## src/rtl/jtag_cmd_chain_if.sv

```systemverilog
// System-side command/read-return bundle for jtag_cmd_chain.
// The master drives commands out and accepts returned read words.
interface jtag_cmd_chain_if #(
  parameter int DATA_WIDTH  = 32,
  parameter int ADDR_WIDTH  = 32,
  parameter int BE_WIDTH    = 4,
  parameter int BURST_WIDTH = 8
);
  logic                   cmd_valid;
  logic                   cmd_write;
  logic [ADDR_WIDTH-1:0]  cmd_addr;
  logic [BE_WIDTH-1:0]    cmd_be;
  logic [BURST_WIDTH-1:0] cmd_burst;
  logic [DATA_WIDTH-1:0]  cmd_wdata;
  logic                   cmd_ready;
  logic                   rd_valid;
  logic [DATA_WIDTH-1:0]  rd_data;

  modport master (
    output cmd_valid, cmd_write, cmd_addr, cmd_be, cmd_burst, cmd_wdata,
    input  cmd_ready, rd_valid, rd_data
  );

  modport slave (
    input  cmd_valid, cmd_write, cmd_addr, cmd_be, cmd_burst, cmd_wdata,
    output cmd_ready, rd_valid, rd_data
  );
endinterface

```

## src/rtl/jtag_cmd_chain.sv

```systemverilog
// JTAG user data register that configures and issues system commands and
// buffers returned read words; everything runs on JTCK.
module jtag_cmd_chain #(
  parameter int DATA_WIDTH  = 32,
  parameter int OP_WIDTH    = 4,
  parameter int ADDR_WIDTH  = 32,
  parameter int BE_WIDTH    = 4,
  parameter int BURST_WIDTH = 8,
  parameter int BUF_DEPTH   = 8,
  parameter int AUTO_INC    = 1
) (
  input  logic JTCK,
  input  logic JRSTN,
  input  logic JTDI,
  input  logic JSHIFT,
  input  logic JUPDATE,
  input  logic JCE,
  input  logic JRTI,
  output logic JTDO,
  jtag_cmd_chain_if.master sys
);

  localparam int SCAN_W = DATA_WIDTH + OP_WIDTH;
  localparam int PTR_W  = $clog2(BUF_DEPTH);
  localparam int CNT_W  = PTR_W + 1;

  localparam logic [OP_WIDTH-1:0] OP_NOP       = OP_WIDTH'(0);
  localparam logic [OP_WIDTH-1:0] OP_WR_ADDR   = OP_WIDTH'(1);
  localparam logic [OP_WIDTH-1:0] OP_WR_BE     = OP_WIDTH'(2);
  localparam logic [OP_WIDTH-1:0] OP_WR_BURST  = OP_WIDTH'(3);
  localparam logic [OP_WIDTH-1:0] OP_RD_ADDR   = OP_WIDTH'(4);
  localparam logic [OP_WIDTH-1:0] OP_RD_BE     = OP_WIDTH'(5);
  localparam logic [OP_WIDTH-1:0] OP_RD_BURST  = OP_WIDTH'(6);
  localparam logic [OP_WIDTH-1:0] OP_RD_STATUS = OP_WIDTH'(7);
  localparam logic [OP_WIDTH-1:0] OP_WR_DATA   = OP_WIDTH'(8);
  localparam logic [OP_WIDTH-1:0] OP_RD_MEM    = OP_WIDTH'(9);
  localparam logic [OP_WIDTH-1:0] OP_RD_BUF    = OP_WIDTH'(10);

  typedef enum logic [1:0] {ST_IDLE, ST_PEND, ST_ISSUE} state_t;

  state_t                 state_q, state_d;
  logic [SCAN_W-1:0]      scan_q, scan_d;
  logic [ADDR_WIDTH-1:0]  addr_q, addr_d;
  logic [BE_WIDTH-1:0]    be_q, be_d;
  logic [BURST_WIDTH-1:0] burst_q, burst_d;
  logic [DATA_WIDTH-1:0]  wdata_q, wdata_d;
  logic [DATA_WIDTH-1:0]  cap_q, cap_d;
  logic                   upd_q, upd_d;
  logic                   err_q, err_d;
  logic                   ovf_q, ovf_d;
  logic                   req_write_q, req_write_d;
  logic                   cmd_valid_q, cmd_valid_d;
  logic                   cmd_write_q, cmd_write_d;
  logic [ADDR_WIDTH-1:0]  cmd_addr_q, cmd_addr_d;
  logic [BE_WIDTH-1:0]    cmd_be_q, cmd_be_d;
  logic [BURST_WIDTH-1:0] cmd_burst_q, cmd_burst_d;
  logic [DATA_WIDTH-1:0]  cmd_wdata_q, cmd_wdata_d;
  logic [PTR_W-1:0]       wr_ptr_q, wr_ptr_d;
  logic [PTR_W-1:0]       rd_ptr_q, rd_ptr_d;
  logic [CNT_W-1:0]       cnt_q, cnt_d;

  logic [DATA_WIDTH-1:0]  mem [BUF_DEPTH];

  logic                   upd_fire;
  logic [OP_WIDTH-1:0]    op;
  logic [DATA_WIDTH-1:0]  pl;
  logic [OP_WIDTH-1:0]    status;
  logic                   busy, not_empty, full;
  logic                   req, req_wr, pop_req, do_pop, do_push;
  logic                   err_set, ovf_set, flags_clr;

  always_comb begin
    state_d     = state_q;
    scan_d      = scan_q;
    addr_d      = addr_q;
    be_d        = be_q;
    burst_d     = burst_q;
    wdata_d     = wdata_q;
    cap_d       = cap_q;
    upd_d       = JUPDATE;
    err_d       = err_q;
    ovf_d       = ovf_q;
    req_write_d = req_write_q;
    cmd_valid_d = cmd_valid_q;
    cmd_write_d = cmd_write_q;
    cmd_addr_d  = cmd_addr_q;
    cmd_be_d    = cmd_be_q;
    cmd_burst_d = cmd_burst_q;
    cmd_wdata_d = cmd_wdata_q;
    wr_ptr_d    = wr_ptr_q;
    rd_ptr_d    = rd_ptr_q;
    cnt_d       = cnt_q;
    req         = 1'b0;
    req_wr      = 1'b0;
    pop_req     = 1'b0;
    err_set     = 1'b0;
    ovf_set     = 1'b0;
    flags_clr   = 1'b0;

    upd_fire  = JUPDATE & ~upd_q;
    op        = scan_q[OP_WIDTH-1:0];
    pl        = scan_q[SCAN_W-1:OP_WIDTH];
    busy      = (state_q != ST_IDLE);
    not_empty = (cnt_q != '0);
    full      = (cnt_q == CNT_W'(BUF_DEPTH));

    status    = '0;
    status[0] = busy;
    status[1] = not_empty;
    status[2] = err_q;
    status[3] = ovf_q;

    if (JCE) begin
      if (JSHIFT) scan_d = {JTDI, scan_q[SCAN_W-1:1]};
      else        scan_d = {cap_q, status};
    end

    // Auto-increment goes first so an explicit address write in the same cycle wins.
    if (state_q == ST_ISSUE && sys.cmd_ready && cmd_write_q && AUTO_INC != 0)
      addr_d = addr_q + ADDR_WIDTH'(BE_WIDTH);

    if (upd_fire) begin
      case (op)
        OP_NOP:       cap_d   = '0;
        OP_WR_ADDR:   addr_d  = ADDR_WIDTH'(pl);
        OP_WR_BE:     be_d    = BE_WIDTH'(pl);
        OP_WR_BURST:  burst_d = BURST_WIDTH'(pl);
        OP_RD_ADDR:   cap_d   = DATA_WIDTH'(addr_q);
        OP_RD_BE:     cap_d   = DATA_WIDTH'(be_q);
        OP_RD_BURST:  cap_d   = DATA_WIDTH'(burst_q);
        OP_RD_STATUS: begin
          cap_d     = DATA_WIDTH'({ovf_q, err_q, not_empty, busy, cnt_q});
          flags_clr = 1'b1;
        end
        OP_WR_DATA: begin
          wdata_d = pl;
          req     = 1'b1;
          req_wr  = 1'b1;
        end
        OP_RD_MEM:    req     = 1'b1;
        OP_RD_BUF: begin
          pop_req = 1'b1;
          cap_d   = not_empty ? mem[rd_ptr_q] : '0;
        end
        default:      err_set = 1'b1;
      endcase
    end

    case (state_q)
      ST_IDLE: begin
        if (req) begin
          state_d     = ST_PEND;
          req_write_d = req_wr;
        end
      end
      ST_PEND: begin
        if (JRTI) begin
          state_d     = ST_ISSUE;
          cmd_valid_d = 1'b1;
          cmd_write_d = req_write_q;
          cmd_addr_d  = addr_q;
          cmd_be_d    = be_q;
          cmd_burst_d = burst_q;
          cmd_wdata_d = wdata_q;
        end
      end
      ST_ISSUE: begin
        if (sys.cmd_ready) begin
          state_d     = ST_IDLE;
          cmd_valid_d = 1'b0;
        end
      end
      default: state_d = ST_IDLE;
    endcase
    if (req && busy) err_set = 1'b1;

    // A pop frees a slot in the same cycle, so a push into a full buffer still lands.
    do_pop  = pop_req & not_empty;
    do_push = sys.rd_valid & (~full | do_pop);
    if (pop_req && !not_empty) err_set = 1'b1;
    if (sys.rd_valid && !do_push) ovf_set = 1'b1;
    if (do_push) wr_ptr_d = wr_ptr_q + PTR_W'(1);
    if (do_pop)  rd_ptr_d = rd_ptr_q + PTR_W'(1);
    if (do_push && !do_pop)      cnt_d = cnt_q + CNT_W'(1);
    else if (do_pop && !do_push) cnt_d = cnt_q - CNT_W'(1);

    if (flags_clr) begin
      err_d = 1'b0;
      ovf_d = 1'b0;
    end
    if (err_set) err_d = 1'b1;
    if (ovf_set) ovf_d = 1'b1;
  end

  always_ff @(posedge JTCK or negedge JRSTN) begin
    if (!JRSTN) begin
      state_q     <= ST_IDLE;
      scan_q      <= '0;
      addr_q      <= '0;
      be_q        <= '1;
      burst_q     <= '0;
      wdata_q     <= '0;
      cap_q       <= '0;
      upd_q       <= 1'b0;
      err_q       <= 1'b0;
      ovf_q       <= 1'b0;
      req_write_q <= 1'b0;
      cmd_valid_q <= 1'b0;
      cmd_write_q <= 1'b0;
      cmd_addr_q  <= '0;
      cmd_be_q    <= '0;
      cmd_burst_q <= '0;
      cmd_wdata_q <= '0;
      wr_ptr_q    <= '0;
      rd_ptr_q    <= '0;
      cnt_q       <= '0;
    end else begin
      state_q     <= state_d;
      scan_q      <= scan_d;
      addr_q      <= addr_d;
      be_q        <= be_d;
      burst_q     <= burst_d;
      wdata_q     <= wdata_d;
      cap_q       <= cap_d;
      upd_q       <= upd_d;
      err_q       <= err_d;
      ovf_q       <= ovf_d;
      req_write_q <= req_write_d;
      cmd_valid_q <= cmd_valid_d;
      cmd_write_q <= cmd_write_d;
      cmd_addr_q  <= cmd_addr_d;
      cmd_be_q    <= cmd_be_d;
      cmd_burst_q <= cmd_burst_d;
      cmd_wdata_q <= cmd_wdata_d;
      wr_ptr_q    <= wr_ptr_d;
      rd_ptr_q    <= rd_ptr_d;
      cnt_q       <= cnt_d;
    end
  end

  // Buffer storage carries no reset; the pointers alone define its contents.
  always_ff @(posedge JTCK) begin
    if (do_push) mem[wr_ptr_q] <= sys.rd_data;
  end

  assign JTDO          = scan_q[0];
  assign sys.cmd_valid = cmd_valid_q;
  assign sys.cmd_write = cmd_write_q;
  assign sys.cmd_addr  = cmd_addr_q;
  assign sys.cmd_be    = cmd_be_q;
  assign sys.cmd_burst = cmd_burst_q;
  assign sys.cmd_wdata = cmd_wdata_q;

endmodule

```

## src/flat_wrapper.sv

```systemverilog
// flat-port wrapper written by rule: the top's interface ports become plain ports
module jtag_cmd_chain_flat 
#(
  parameter int DATA_WIDTH  = 32,
  parameter int OP_WIDTH    = 4,
  parameter int ADDR_WIDTH  = 32,
  parameter int BE_WIDTH    = 4,
  parameter int BURST_WIDTH = 8,
  parameter int BUF_DEPTH   = 8,
  parameter int AUTO_INC    = 1
)
  (JTCK, JRSTN, JTDI, JSHIFT, JUPDATE, JCE, JRTI, JTDO, sys_cmd_valid, sys_cmd_write, sys_cmd_addr, sys_cmd_be, sys_cmd_burst, sys_cmd_wdata, sys_cmd_ready, sys_rd_valid, sys_rd_data);
  jtag_cmd_chain_if #(.DATA_WIDTH(DATA_WIDTH), .ADDR_WIDTH(ADDR_WIDTH), .BE_WIDTH(BE_WIDTH), .BURST_WIDTH(BURST_WIDTH)) sys_i ();
  input  logic JTCK;
  input  logic JRSTN;
  input  logic JTDI;
  input  logic JSHIFT;
  input  logic JUPDATE;
  input  logic JCE;
  input  logic JRTI;
  output logic JTDO;
  output wire logic [$bits(sys_i.cmd_valid)-1:0] sys_cmd_valid;
  output wire logic [$bits(sys_i.cmd_write)-1:0] sys_cmd_write;
  output wire logic [$bits(sys_i.cmd_addr)-1:0] sys_cmd_addr;
  output wire logic [$bits(sys_i.cmd_be)-1:0] sys_cmd_be;
  output wire logic [$bits(sys_i.cmd_burst)-1:0] sys_cmd_burst;
  output wire logic [$bits(sys_i.cmd_wdata)-1:0] sys_cmd_wdata;
  input wire logic [$bits(sys_i.cmd_ready)-1:0] sys_cmd_ready;
  input wire logic [$bits(sys_i.rd_valid)-1:0] sys_rd_valid;
  input wire logic [$bits(sys_i.rd_data)-1:0] sys_rd_data;
  assign sys_cmd_valid = sys_i.cmd_valid;
  assign sys_cmd_write = sys_i.cmd_write;
  assign sys_cmd_addr = sys_i.cmd_addr;
  assign sys_cmd_be = sys_i.cmd_be;
  assign sys_cmd_burst = sys_i.cmd_burst;
  assign sys_cmd_wdata = sys_i.cmd_wdata;
  assign sys_i.cmd_ready = sys_cmd_ready;
  assign sys_i.rd_valid = sys_rd_valid;
  assign sys_i.rd_data = sys_rd_data;
  jtag_cmd_chain #(.DATA_WIDTH(DATA_WIDTH), .OP_WIDTH(OP_WIDTH), .ADDR_WIDTH(ADDR_WIDTH), .BE_WIDTH(BE_WIDTH), .BURST_WIDTH(BURST_WIDTH), .BUF_DEPTH(BUF_DEPTH), .AUTO_INC(AUTO_INC)) u_core (.JTCK(JTCK), .JRSTN(JRSTN), .JTDI(JTDI), .JSHIFT(JSHIFT), .JUPDATE(JUPDATE), .JCE(JCE), .JRTI(JRTI), .JTDO(JTDO), .sys(sys_i));
endmodule
```

## config.mk

```make
export PLATFORM = asap7
export DESIGN_NAME = jtag_cmd_chain_flat
export DESIGN_NICKNAME = d
export VERILOG_FILES = /design/src/rtl/jtag_cmd_chain_if.sv /design/src/rtl/jtag_cmd_chain.sv /design/src/flat_wrapper.sv
export SDC_FILE = /design/constraint.sdc
export NUM_CORES = 1
export LEC_CHECK = 0
export BUFFER_PORTS_ARGS = -buffer_cell BUFx4_ASAP7_75t_R
export CORE_UTILIZATION = 62
export CORNER = BC
export CTS_CLUSTER_DIAMETER = 8
export DETAILED_ROUTE_END_ITERATION = 12
export PLACE_DENSITY = 0.88
export SETUP_SLACK_MARGIN = 10.0
export SYNTH_ARGS = -nofsm -noshare
export SYNTH_HDL_FRONTEND = slang
export SYNTH_SLANG_ARGS = --single-unit
```

## constraint.sdc

```tcl
# times in ps, capacitances in fF
create_clock -name JTCK -period 300 [get_ports JTCK]
set_input_delay 45 -clock JTCK [delete_from_list [all_inputs] [get_ports JTCK]]
set_output_delay 45 -clock JTCK [all_outputs]
set_load 1 [all_outputs]
```

==> flow_summary.yaml, run 1 <==
detailed_routing:
  drc: 0
  wl_per_cell_microns: 2.15
  firstDrtPassIters: 4
  drt-total-wl_mm: 6.57
  via_per_inst: 7.64
  drtAntennaViolNets: 0
  route.vias.total: 23300
  drt-initial-drc-count: 448
cells_and_area:
  mostFrequentLayoutCell: "NAND2x1"
  num-nets-final: 2900
  n_antenna_cell: 0
  fin_util_pct: 70.2
  layout_common_cells: "NAND2x1 (522), OA21x2 (361), INVx1 (264), DFFHQNx1 (256)"
  drive_gt1_share_pct: 34.8
  final.fill_count: 2575
  final_area_sq_um: 390
  area_growth_pct: 12.0
sta:
  fmax_mhz: 3690
  clock-skew-final_ps: 10.6
  final-max-slew-violation-count: 0
  hold_viol: 0
  worstMarginPinSlew_ps: 134
  finalCriticalPeriod_ps: 271
  worst_slack_ps: 28.9
  finalSetupViolations: 0
  slew_headroom_pct: 58.0
  final.period_utilization_pct: 90.4
  tns_ps: 0
  rsz0062_at_grt: "no"
global_route:
  overflow: 0
  grt_max_degree: 67
  grt_pass1_vias: 21000
  gr-usage-all-layers_pct: 11.8
  grt_first_pass_wirelength_mm: 10.6
die:
  dieArea_sq_um: 661
  initial_core_util_pct: 62.7
  core_area_sq_um: 556
  boundaryPins: 120
  num_rows: 87
  fp.dieW_microns: 25.7
  die_y_microns: 25.7
synth:
  syn_inst: 2513
  synth.area.top_cells: "DFFASRHQNx1 (26%), DFFHQNx1 (21%), NAND2x1 (13%)"
  synthSimpleGateAreaFrac_pct: 18.3
  synth.distinct_cells: 40
  synth_warnings: 1
  synth_xor_xnor_area_share_pct: 1.29
  synth-seq-area-share_pct: 47.3
  synthAdderAreaFrac_pct: 0
  syn_area_sq_um: 348
  synth-compound-area-share_pct: 25.5
  ys_ff_latch: 494
  syn_area_per_cell_sq_um: 0.139
  synth_top_area_cell: "DFFASRHQNx1"
  synth_comb_area_leader: "compound AO/OA/AOI/OAI gates"
  synth_top_area_share_pct: 25.9
run_status:
  status: "finished, final reports clean"
cts:
  htreeDepth: 1
  cts_setup_buffers: 0
  post_cts_resized: 0
  insertion_delay_ps: 80
  clkSinkCount: 494
  postCtsHoldBufs: 77
  cts_made_buffers: 31
  cts_tree: "done"
  root_buffer: "BUFx8"
  clkTransAtPathRegs_ps: 14
  clk_path_buf_depth: 3
power:
  power.leakage_nw: 227
  ir_worst_vdd_mv: 10.2
  powerDensity_nw_per_um2: 32400
setup_path:
  cp.required_ps: 366
  path_max_fanout: 40
  path_cells: "INVx3 > OR5x1 > AO211x2 > BUFx6f > NAND2x1 > OA21x2"
  cp-end-kind: "flip-flop"
  worstSetupPathType: "reg2reg"
  rrSetupSlack_ps: 29
  crit_family: "simple AND/OR/NAND/NOR gates"
  start_kind: "flip-flop"
  path_buf_inv: 2
  slowest_stage: "DFFASRHQNx1"
  max_stage_delay_ps: 67
  arrival_ps: 337
placed_design:
  placement.io_buffers: 119
  dp_slack_ps: 43.8
  place.gp.congestion: 0.587
  placed_area_sq_um: 369
  hpwlAfterDp_mm: 4.44
worst_hold_path:
  hp-class: "in2reg"
flow_run:
  cap_violations: 0
-- layer usage --
| metal | track usage (%) | wire, microns | up-vias |
|---|---|---|---|
| M7 | 0 | 0 | - |
| M6 | 0 | 0 | 0 |
| M5 | 1.48 | 96 | 0 |
| M4 | 2.33 | 835 | 101 |
| M3 | 24.0 | 3260 | 1643 |
| M2 | 30.0 | 2380 | 12800 |
| M1 | - | - | 8774 |
-- cells by family (layout without fill, tap and decap cells) --
logic type,count (synthesis),after routing
AOI/OAI and AO/OA,820,820
xor gates and xnor gates,28,28
DFF,494,494
other,1,238
buffers and inverters,455,588
and+or+nand+nor,715,715
-- worst reg2reg max path, stage by stage (launching register included) --
cell,delay (ps)
DFFASRHQNx1,67
INVx3,17
OR5x1,59
AO211x2,29
BUFx6f,19
NAND2x1,52
OA21x2,18
-- power breakdown --
group | leakage (nW) | internal (W) | switching [W]
registers | 65.7 | 0.00442 | 0.000969
clock network | 13.5 | 0.00118 | 0.000988
logic | 147 | 0.00286 | 0.00223
-- flip-flops by register name (all words and copies together), names as in the netlist, 8 cells and up --
| signal | flops |
|---|---|
| u_core.mem | 256 |
| u_core.scan_q | 36 |
| u_core.addr_q | 32 |
| u_core.cap_q | 32 |
| u_core.sys.cmd_addr | 32 |
| u_core.sys.cmd_wdata | 32 |
| u_core.wdata_q | 32 |
| u_core.burst_q | 8 |
| u_core.sys.cmd_burst | 8 |
-- worst paths after layout --
| kind | from | end | cells after the start |
|---|---|---|---|
| max | u_core.scan_q[2] | u_core.mem[7][29] | 6 |
| min | JTDI | u_core.scan_q[35] | 4 |
| max reg2reg | u_core.scan_q[2] | u_core.mem[7][29] | 6 |
| min reg2reg | u_core.scan_q[7] | u_core.addr_q[3] | 1 |
| max in group asynchronous | JRSTN | u_core.sys.cmd_addr[10] | 5 |
| min in group asynchronous | JRSTN | u_core.addr_q[9] | 4 |
-- stage by stage --
stage,std cells,hold slack [ps],total power [W]
2_1_floorplan,2750,19.2,0.00972
3_3_place_gp,2920,38.0,0.0104
3_5_place_dp,2920,38.7,0.0105
4_1_cts,3054,0.143,0.0126
5_1_grt,3057,0.289,0.0130
6_report,3057,3.30,0.0126
-- cells in the mapped netlist, drive strengths merged --
cell       number
NAND2         523
OA21          361
INV           266
DFFHQN        256
DFFASRHQN     238
OA211         206
BUF           189
AO21          120
OAI21          76
OR2            51
NOR2           41
AOI22          32
OR4            25
OR3            22
XOR2           20
AND3           19
AND2           16
OR5            10
AOI21           9
XNOR2           8
AO211           7
AND4            4
AOI211          3
AO22            2
NOR3            2
OA222           2
AND5            1
AO221           1
AO32            1
NAND3           1
TIEHI           1
-- area by class of cell --
cell class	instances	area, sq um	area share [%]
flip-flops and latches	494	165	42.3
inverters	266	11.7	2.99
repair buffers	265	25.5	6.53
multi-input cells	1563	157	40.3
clock buffers	42	11.9	3.05
well taps	174	5.07	1.30
tie cells	238	10.4	2.67
clock inverters	15	3.40	0.871
Power figures use the tool's default switching activity.
==> run 2: changes to the inputs <==
- CORE_ASPECT_RATIO: default -> 0.75
==> run 2 against run 1 <==
Compared with the run above: sequential cell count unchanged; non-clock buffer count down 31; clock power down 16%; clock skew down 1.2 ps; via count up 1.6%; combinational power about the same; critical path depth unchanged; global-route usage up 0.60 points; sequential share of layout area up 0.55 points; die area up 0.15%; critical path type unchanged; largest power group unchanged; highest routed layer unchanged.
==> flow_summary.yaml, run 2 (synthesis gave the netlist of run 1 again) <==
cts:
  post_cts_resized: 0
  insertion_delay_ps: 75
  clk_path_buf_depth: 3
  root_buffer: "BUFx8"
  cts_tree: "done"
  clkTransAtPathRegs_ps: 20
  clkSinkCount: 494
  cts_made_buffers: 25
  htreeDepth: 1
  cts_setup_buffers: 0
sta:
  tns_ps: 0
  clock-skew-final_ps: 9.41
  slew_headroom_pct: 65.3
  fmax_mhz: 3530
  final.period_utilization_pct: 94.5
  worst_slack_ps: 16.4
  finalCriticalPeriod_ps: 284
  worstMarginPinSlew_ps: 111
  final-max-slew-violation-count: 0
  rsz0062_at_grt: "no"
  hold_viol: 0
  finalSetupViolations: 0
global_route:
  busiest_layer: "M2"
  gr-usage-all-layers_pct: 12.4
  grtUsagem3_pct: 25.9
  use_m2_pct: 30.7
  grt_pass1_vias: 21500
  grt_max_degree: 65
  grtUsagem4_pct: 2.42
  overflow: 0
  grt_first_pass_wirelength_mm: 11.0
cells_and_area:
  drive_gt1_share_pct: 33.9
  n_antenna_cell: 0
  fin_util_pct: 69.6
  area_growth_pct: 10.6
  mostFrequentLayoutCell: "NAND2x1"
  layout_common_cells: "NAND2x1 (522), OA21x2 (361), INVx1 (263), DFFHQNx1 (256)"
  num-nets-final: 2863
  regMostFlops: "u_core.mem"
  stdcell_count: 3028
  final.fill_count: 2520
  largest_registers: "u_core.mem (256), u_core.scan_q (36)"
  largest_reg_flops: 256
detailed_routing:
  drt-initial-drc-count: 721
  drc: 0
  firstDrtPassIters: 4
  via_per_inst: 7.83
  drt-total-wl_mm: 6.90
  wl_per_cell_microns: 2.28
  drtAntennaViolNets: 0
  route.vias.total: 23700
run_status:
  status: "finished, final reports clean"
power:
  powerDensity_nw_per_um2: 32000
  p_switching_w: 0.00417
  p_int_w: 0.00815
  power.leakage_nw: 223
  ir_worst_vdd_mv: 17.5
  share_comb_of_total_power_pct: 41.4
  p_clk_share_pct: 14.8
  switching_share_pct: 33.9
  sequentialPowerShare_pct: 43.8
  total_power_w: 0.0123
die:
  initial_core_util_pct: 62.9
  dieArea_sq_um: 662
  boundaryPins: 120
  die_y_microns: 22.5
  num_rows: 75
  core_area_sq_um: 553
  fp.dieW_microns: 29.4
setup_path:
  r2r-start: "u_core.cnt_q[0]"
  r2r-end: "u_core.cap_q[12]"
  start_kind: "flip-flop"
  path_max_fanout: 23
  worstSetupPathType: "reg2reg"
  cp.required_ps: 353
  rrSetupSlack_ps: 16
  arrival_ps: 337
  cp-end-kind: "flip-flop"
  reg2regPathDepth: 6
flow_run:
  cap_violations: 0
placed_design:
  placement.io_buffers: 119
  place.gp.congestion: 0.581
  place_inst: 2942
  dp_slack_ps: 33.7
  hpwlAfterDp_mm: 4.74
worst_hold_path:
  hp-class: "in2async"
run 2: changes by cell type in the layout (fill, tap and decap cells not counted), sizes merged:
cell     previous run  this run
CKINVDC             8         6
INV               273       276
BUF               307       263
run 2: power groups by stage:
stage / registers [W] / clock network, W / logic (W)
CTS: 0.00540 / 0.00182 / 0.00508
global placement: 0.00546 / 0 / 0.00496
finish: 0.00540 / 0.00182 / 0.00510
floorplan: 0.00530 / 0 / 0.00442
detailed placement: 0.00547 / 0 / 0.00504
global route: 0.00546 / 0.00189 / 0.00532
run 2: worst max-delay path by stage:
stage	start	to	slack (ps)	cells past startpoint
after floorplan	u_core.addr_q[16]	u_core.addr_q[27]	68	5
after global placement	u_core.cnt_q[0]	u_core.cap_q[12]	34	6
after detailed placement	u_core.cnt_q[0]	u_core.cap_q[12]	34	6
after CTS	u_core.cnt_q[0]	u_core.cap_q[12]	26	6
after global routing	u_core.cnt_q[0]	u_core.cap_q[12]	14	6
final	u_core.cnt_q[0]	u_core.cap_q[12]	16	6
run 2: metrics by stage:
step | hold WS, ps | cell area [sq um]
2_1_floorplan | 19.2 | 359
3_3_place_gp | 37.9 | 370
3_5_place_dp | 38.8 | 370
4_1_cts | 0.996 | 385
5_1_grt | 0.490 | 385
6_report | 4.91 | 385
run 2: what timing repair did:
| item | 4_1_cts | 5_1_grt |
|---|---|---|
| setup endpoints to repair | 0 | 0 |
| hold endpoints to repair | 312 | 1 |
| hold buffers | 40 | 1 |
run 2: per-layer routing:
| layer | routed length [microns] | vias to the layer above |
|---|---|---|
| M1 | - | 8694 |
| M5 | 135 | 0 |
| M6 | 0 | 0 |
| M3 | 3500 | 1791 |
| M2 | 2390 | 13100 |
| M4 | 875 | 143 |
| M7 | 0 | - |
run 2: final cells by class:
cell class,count,area (sq um),area share (%)
well taps,188,5.48,1.42
multi-input cells,1563,157,40.9
repair buffers,234,23.5,6.11
inverters,266,11.7,3.04
flip-flops and latches,494,165,42.8
tie cells,238,10.4,2.70
clock buffers,29,8.86,2.30
clock inverters,16,2.87,0.746
run 2: critical path: stages (launching register included):
cell and delay, ps:
DFFASRHQNx1 58, AND2x2 27, AND3x1 28, OR5x1 66, BUFx6f 33, AO21x1 26
AOI22x1 12
==> run 3: changes to the inputs <==
- CELL_PAD_IN_SITES_DETAIL_PLACEMENT: default -> 0
- CELL_PAD_IN_SITES_GLOBAL_PLACEMENT: default -> 2
- CORE_UTILIZATION: 62 -> 42
- PLACE_DENSITY: 0.88 -> 0.87
==> run 3 against run 2 <==
Compared with the run above: design area grew 1.6%; global-route usage shrank 3.3 points; critical endpoint is now u_core.cap_q[28]; critical path type unchanged; hold slack worse by 1.1 ps; setup slack improved by 10 ps.
==> flow_summary.yaml, run 3 (synthesis gave the netlist of run 1 again) <==
run_status:
  status: "finished, final reports clean"
sta:
  finalCriticalPeriod_ps: 274
  worst_slack_ps: 26.4
  rsz0062_at_grt: "no"
  fmax_mhz: 3660
  tns_ps: 0
  final.period_utilization_pct: 91.2
  finalSetupViolations: 0
  worstMarginPinSlew_ps: 240
  final-max-slew-violation-count: 0
  clock-skew-final_ps: 9.25
  slew_headroom_pct: 25.0
  hold_viol: 0
global_route:
  grt_max_degree: 109
  use_m2_pct: 23.7
  grtUsagem3_pct: 18.1
  gr-usage-all-layers_pct: 9.10
  busiest_layer: "M2"
  grt_pass1_vias: 21100
  grtUsagem4_pct: 1.58
  grt_first_pass_wirelength_mm: 11.3
  overflow: 0
cells_and_area:
  area_growth_pct: 12.3
  mostFrequentLayoutCell: "NAND2x1"
  num-nets-final: 2907
  final.fill_count: 4094
  largest_reg_flops: 256
  stdcell_count: 3119
  largest_registers: "u_core.mem (256), u_core.scan_q (36)"
  regMostFlops: "u_core.mem"
  n_antenna_cell: 0
  layout_common_cells: "NAND2x1 (522), OA21x2 (361), INVx1 (263), DFFHQNx1 (256)"
  drive_gt1_share_pct: 35.0
setup_path:
  path_max_fanout: 108
  path_cells: "BUFx24 > NAND2x1 > OA211x2 > OAI21x1 > AO21x1 > AOI22x1"
  cp-end-kind: "flip-flop"
  cp.required_ps: 360
  crit_family: "compound AO/OA/AOI/OAI gates"
  arrival_ps: 334
  path_buf_inv: 1
  slowest_stage: "DFFASRHQNx1"
  max_stage_delay_ps: 51
  worstSetupPathType: "reg2reg"
  start_kind: "flip-flop"
cts:
  clkTransAtPathRegs_ps: 18
  post_cts_resized: 0
  clk_path_buf_depth: 3
  htreeDepth: 1
  clkSinkCount: 494
  insertion_delay_ps: 79
  cts_tree: "done"
  root_buffer: "BUFx8"
  cts_made_buffers: 28
worst_hold_path:
  hp-class: "in2reg"
placed_design:
  dp_slack_ps: 25.8
  hpwlAfterDp_mm: 4.95
  place_inst: 2987
  placement.io_buffers: 119
  place.gp.congestion: 0.557
detailed_routing:
  via_per_inst: 7.46
  drtAntennaViolNets: 0
  drt-total-wl_mm: 7.29
  drc: 0
  wl_per_cell_microns: 2.34
  drt-initial-drc-count: 621
  firstDrtPassIters: 4
  route.vias.total: 23300
power:
  ir_worst_vdd_mv: 10.6
  power.leakage_nw: 227
  powerDensity_nw_per_um2: 32200
flow_run:
  cap_violations: 0
die:
  core_area_sq_um: 825
  initial_core_util_pct: 42.2
  fp.dieW_microns: 35.3
  num_rows: 92
  dieArea_sq_um: 950
  die_y_microns: 26.9
  boundaryPins: 120
[run 3: changes by cell type in the layout (fill, tap and decap cells not counted), moves of 3 or more]
| cell | before | now |
|---|---|---|
| BUFx2 | 41 | 82 |
| INVx6 | 0 | 4 |
| BUFx6f | 27 | 22 |
| BUFx3 | 46 | 53 |
| INVx4 | 3 | 0 |
| INVx3 | 7 | 3 |
| BUFx12 | 1 | 4 |
| BUFx16f | 22 | 26 |
[run 3: path summary, 6_finish.rpt]
kind                            slack (ps)  cells after the start                 endpoint               start
worst max register to register          26                      6         u_core.cap_q[28]  u_core.rd_ptr_q[0]
worst max-delay path                    26                      6         u_core.cap_q[28]  u_core.rd_ptr_q[0]
max in group asynchronous              168                      5  u_core.sys.cmd_addr[27]               JRSTN
worst min-delay path                     4                      3        u_core.mem[0][21]     sys_rd_data[21]
min in group asynchronous               18                      4       u_core.wdata_q[11]               JRSTN
worst min register to register          37                      1         u_core.addr_q[3]    u_core.scan_q[7]
[run 3: tightest hold or removal path, stage by stage]
cell    delay (ps)
BUFx2           10
BUFx4           22
AO21x1          17
[run 3: per-stage QoR]
stage          util, %  total power (W)  hold slack (ps)  cell area (sq um)
5_1_grt           47.4           0.0130            0.410                391
4_1_cts           47.4           0.0126            0.219                391
2_1_floorplan        -          0.00972             19.2                359
3_5_place_dp      45.0           0.0106             38.5                371
6_report          47.4           0.0126             3.80                391
3_3_place_gp      45.0           0.0105             37.8                371
[run 3: what timing repair did]
action | 4_1_cts | 5_1_grt
setup buffers | 0 | 0
setup endpoints to repair | 0 | 0
endpoints found under the hold margin | 313 | 0
hold buffers | 80 | 0
[run 3: cell type report]
class | count | area [sq um] | area share (%)
sequential | 494 | 165 | 42.1
multi-input combinational | 1563 | 157 | 40.2
clock buffer | 40 | 11.5 | 2.95
inverter | 266 | 11.7 | 2.99
tie | 238 | 10.4 | 2.66
tap | 231 | 6.74 | 1.72
timing repair buffer | 275 | 26.3 | 6.71
clock inverter | 12 | 2.41 | 0.615
[run 3: layer usage]
layer / routed length (microns) / share of wire [%]
M3: 3490 / 48
M4: 502 / 6.9
M2: 3150 / 43
M6: 0 / 0
M5: 141 / 1.9
M7: 0 / 0
[run 3: power breakdown]
| part | internal (W) | switching, W |
|---|---|---|
| registers | 0.00442 | 0.000967 |
| clock network | 0.00114 | 0.000959 |
| logic | 0.00289 | 0.00225 |
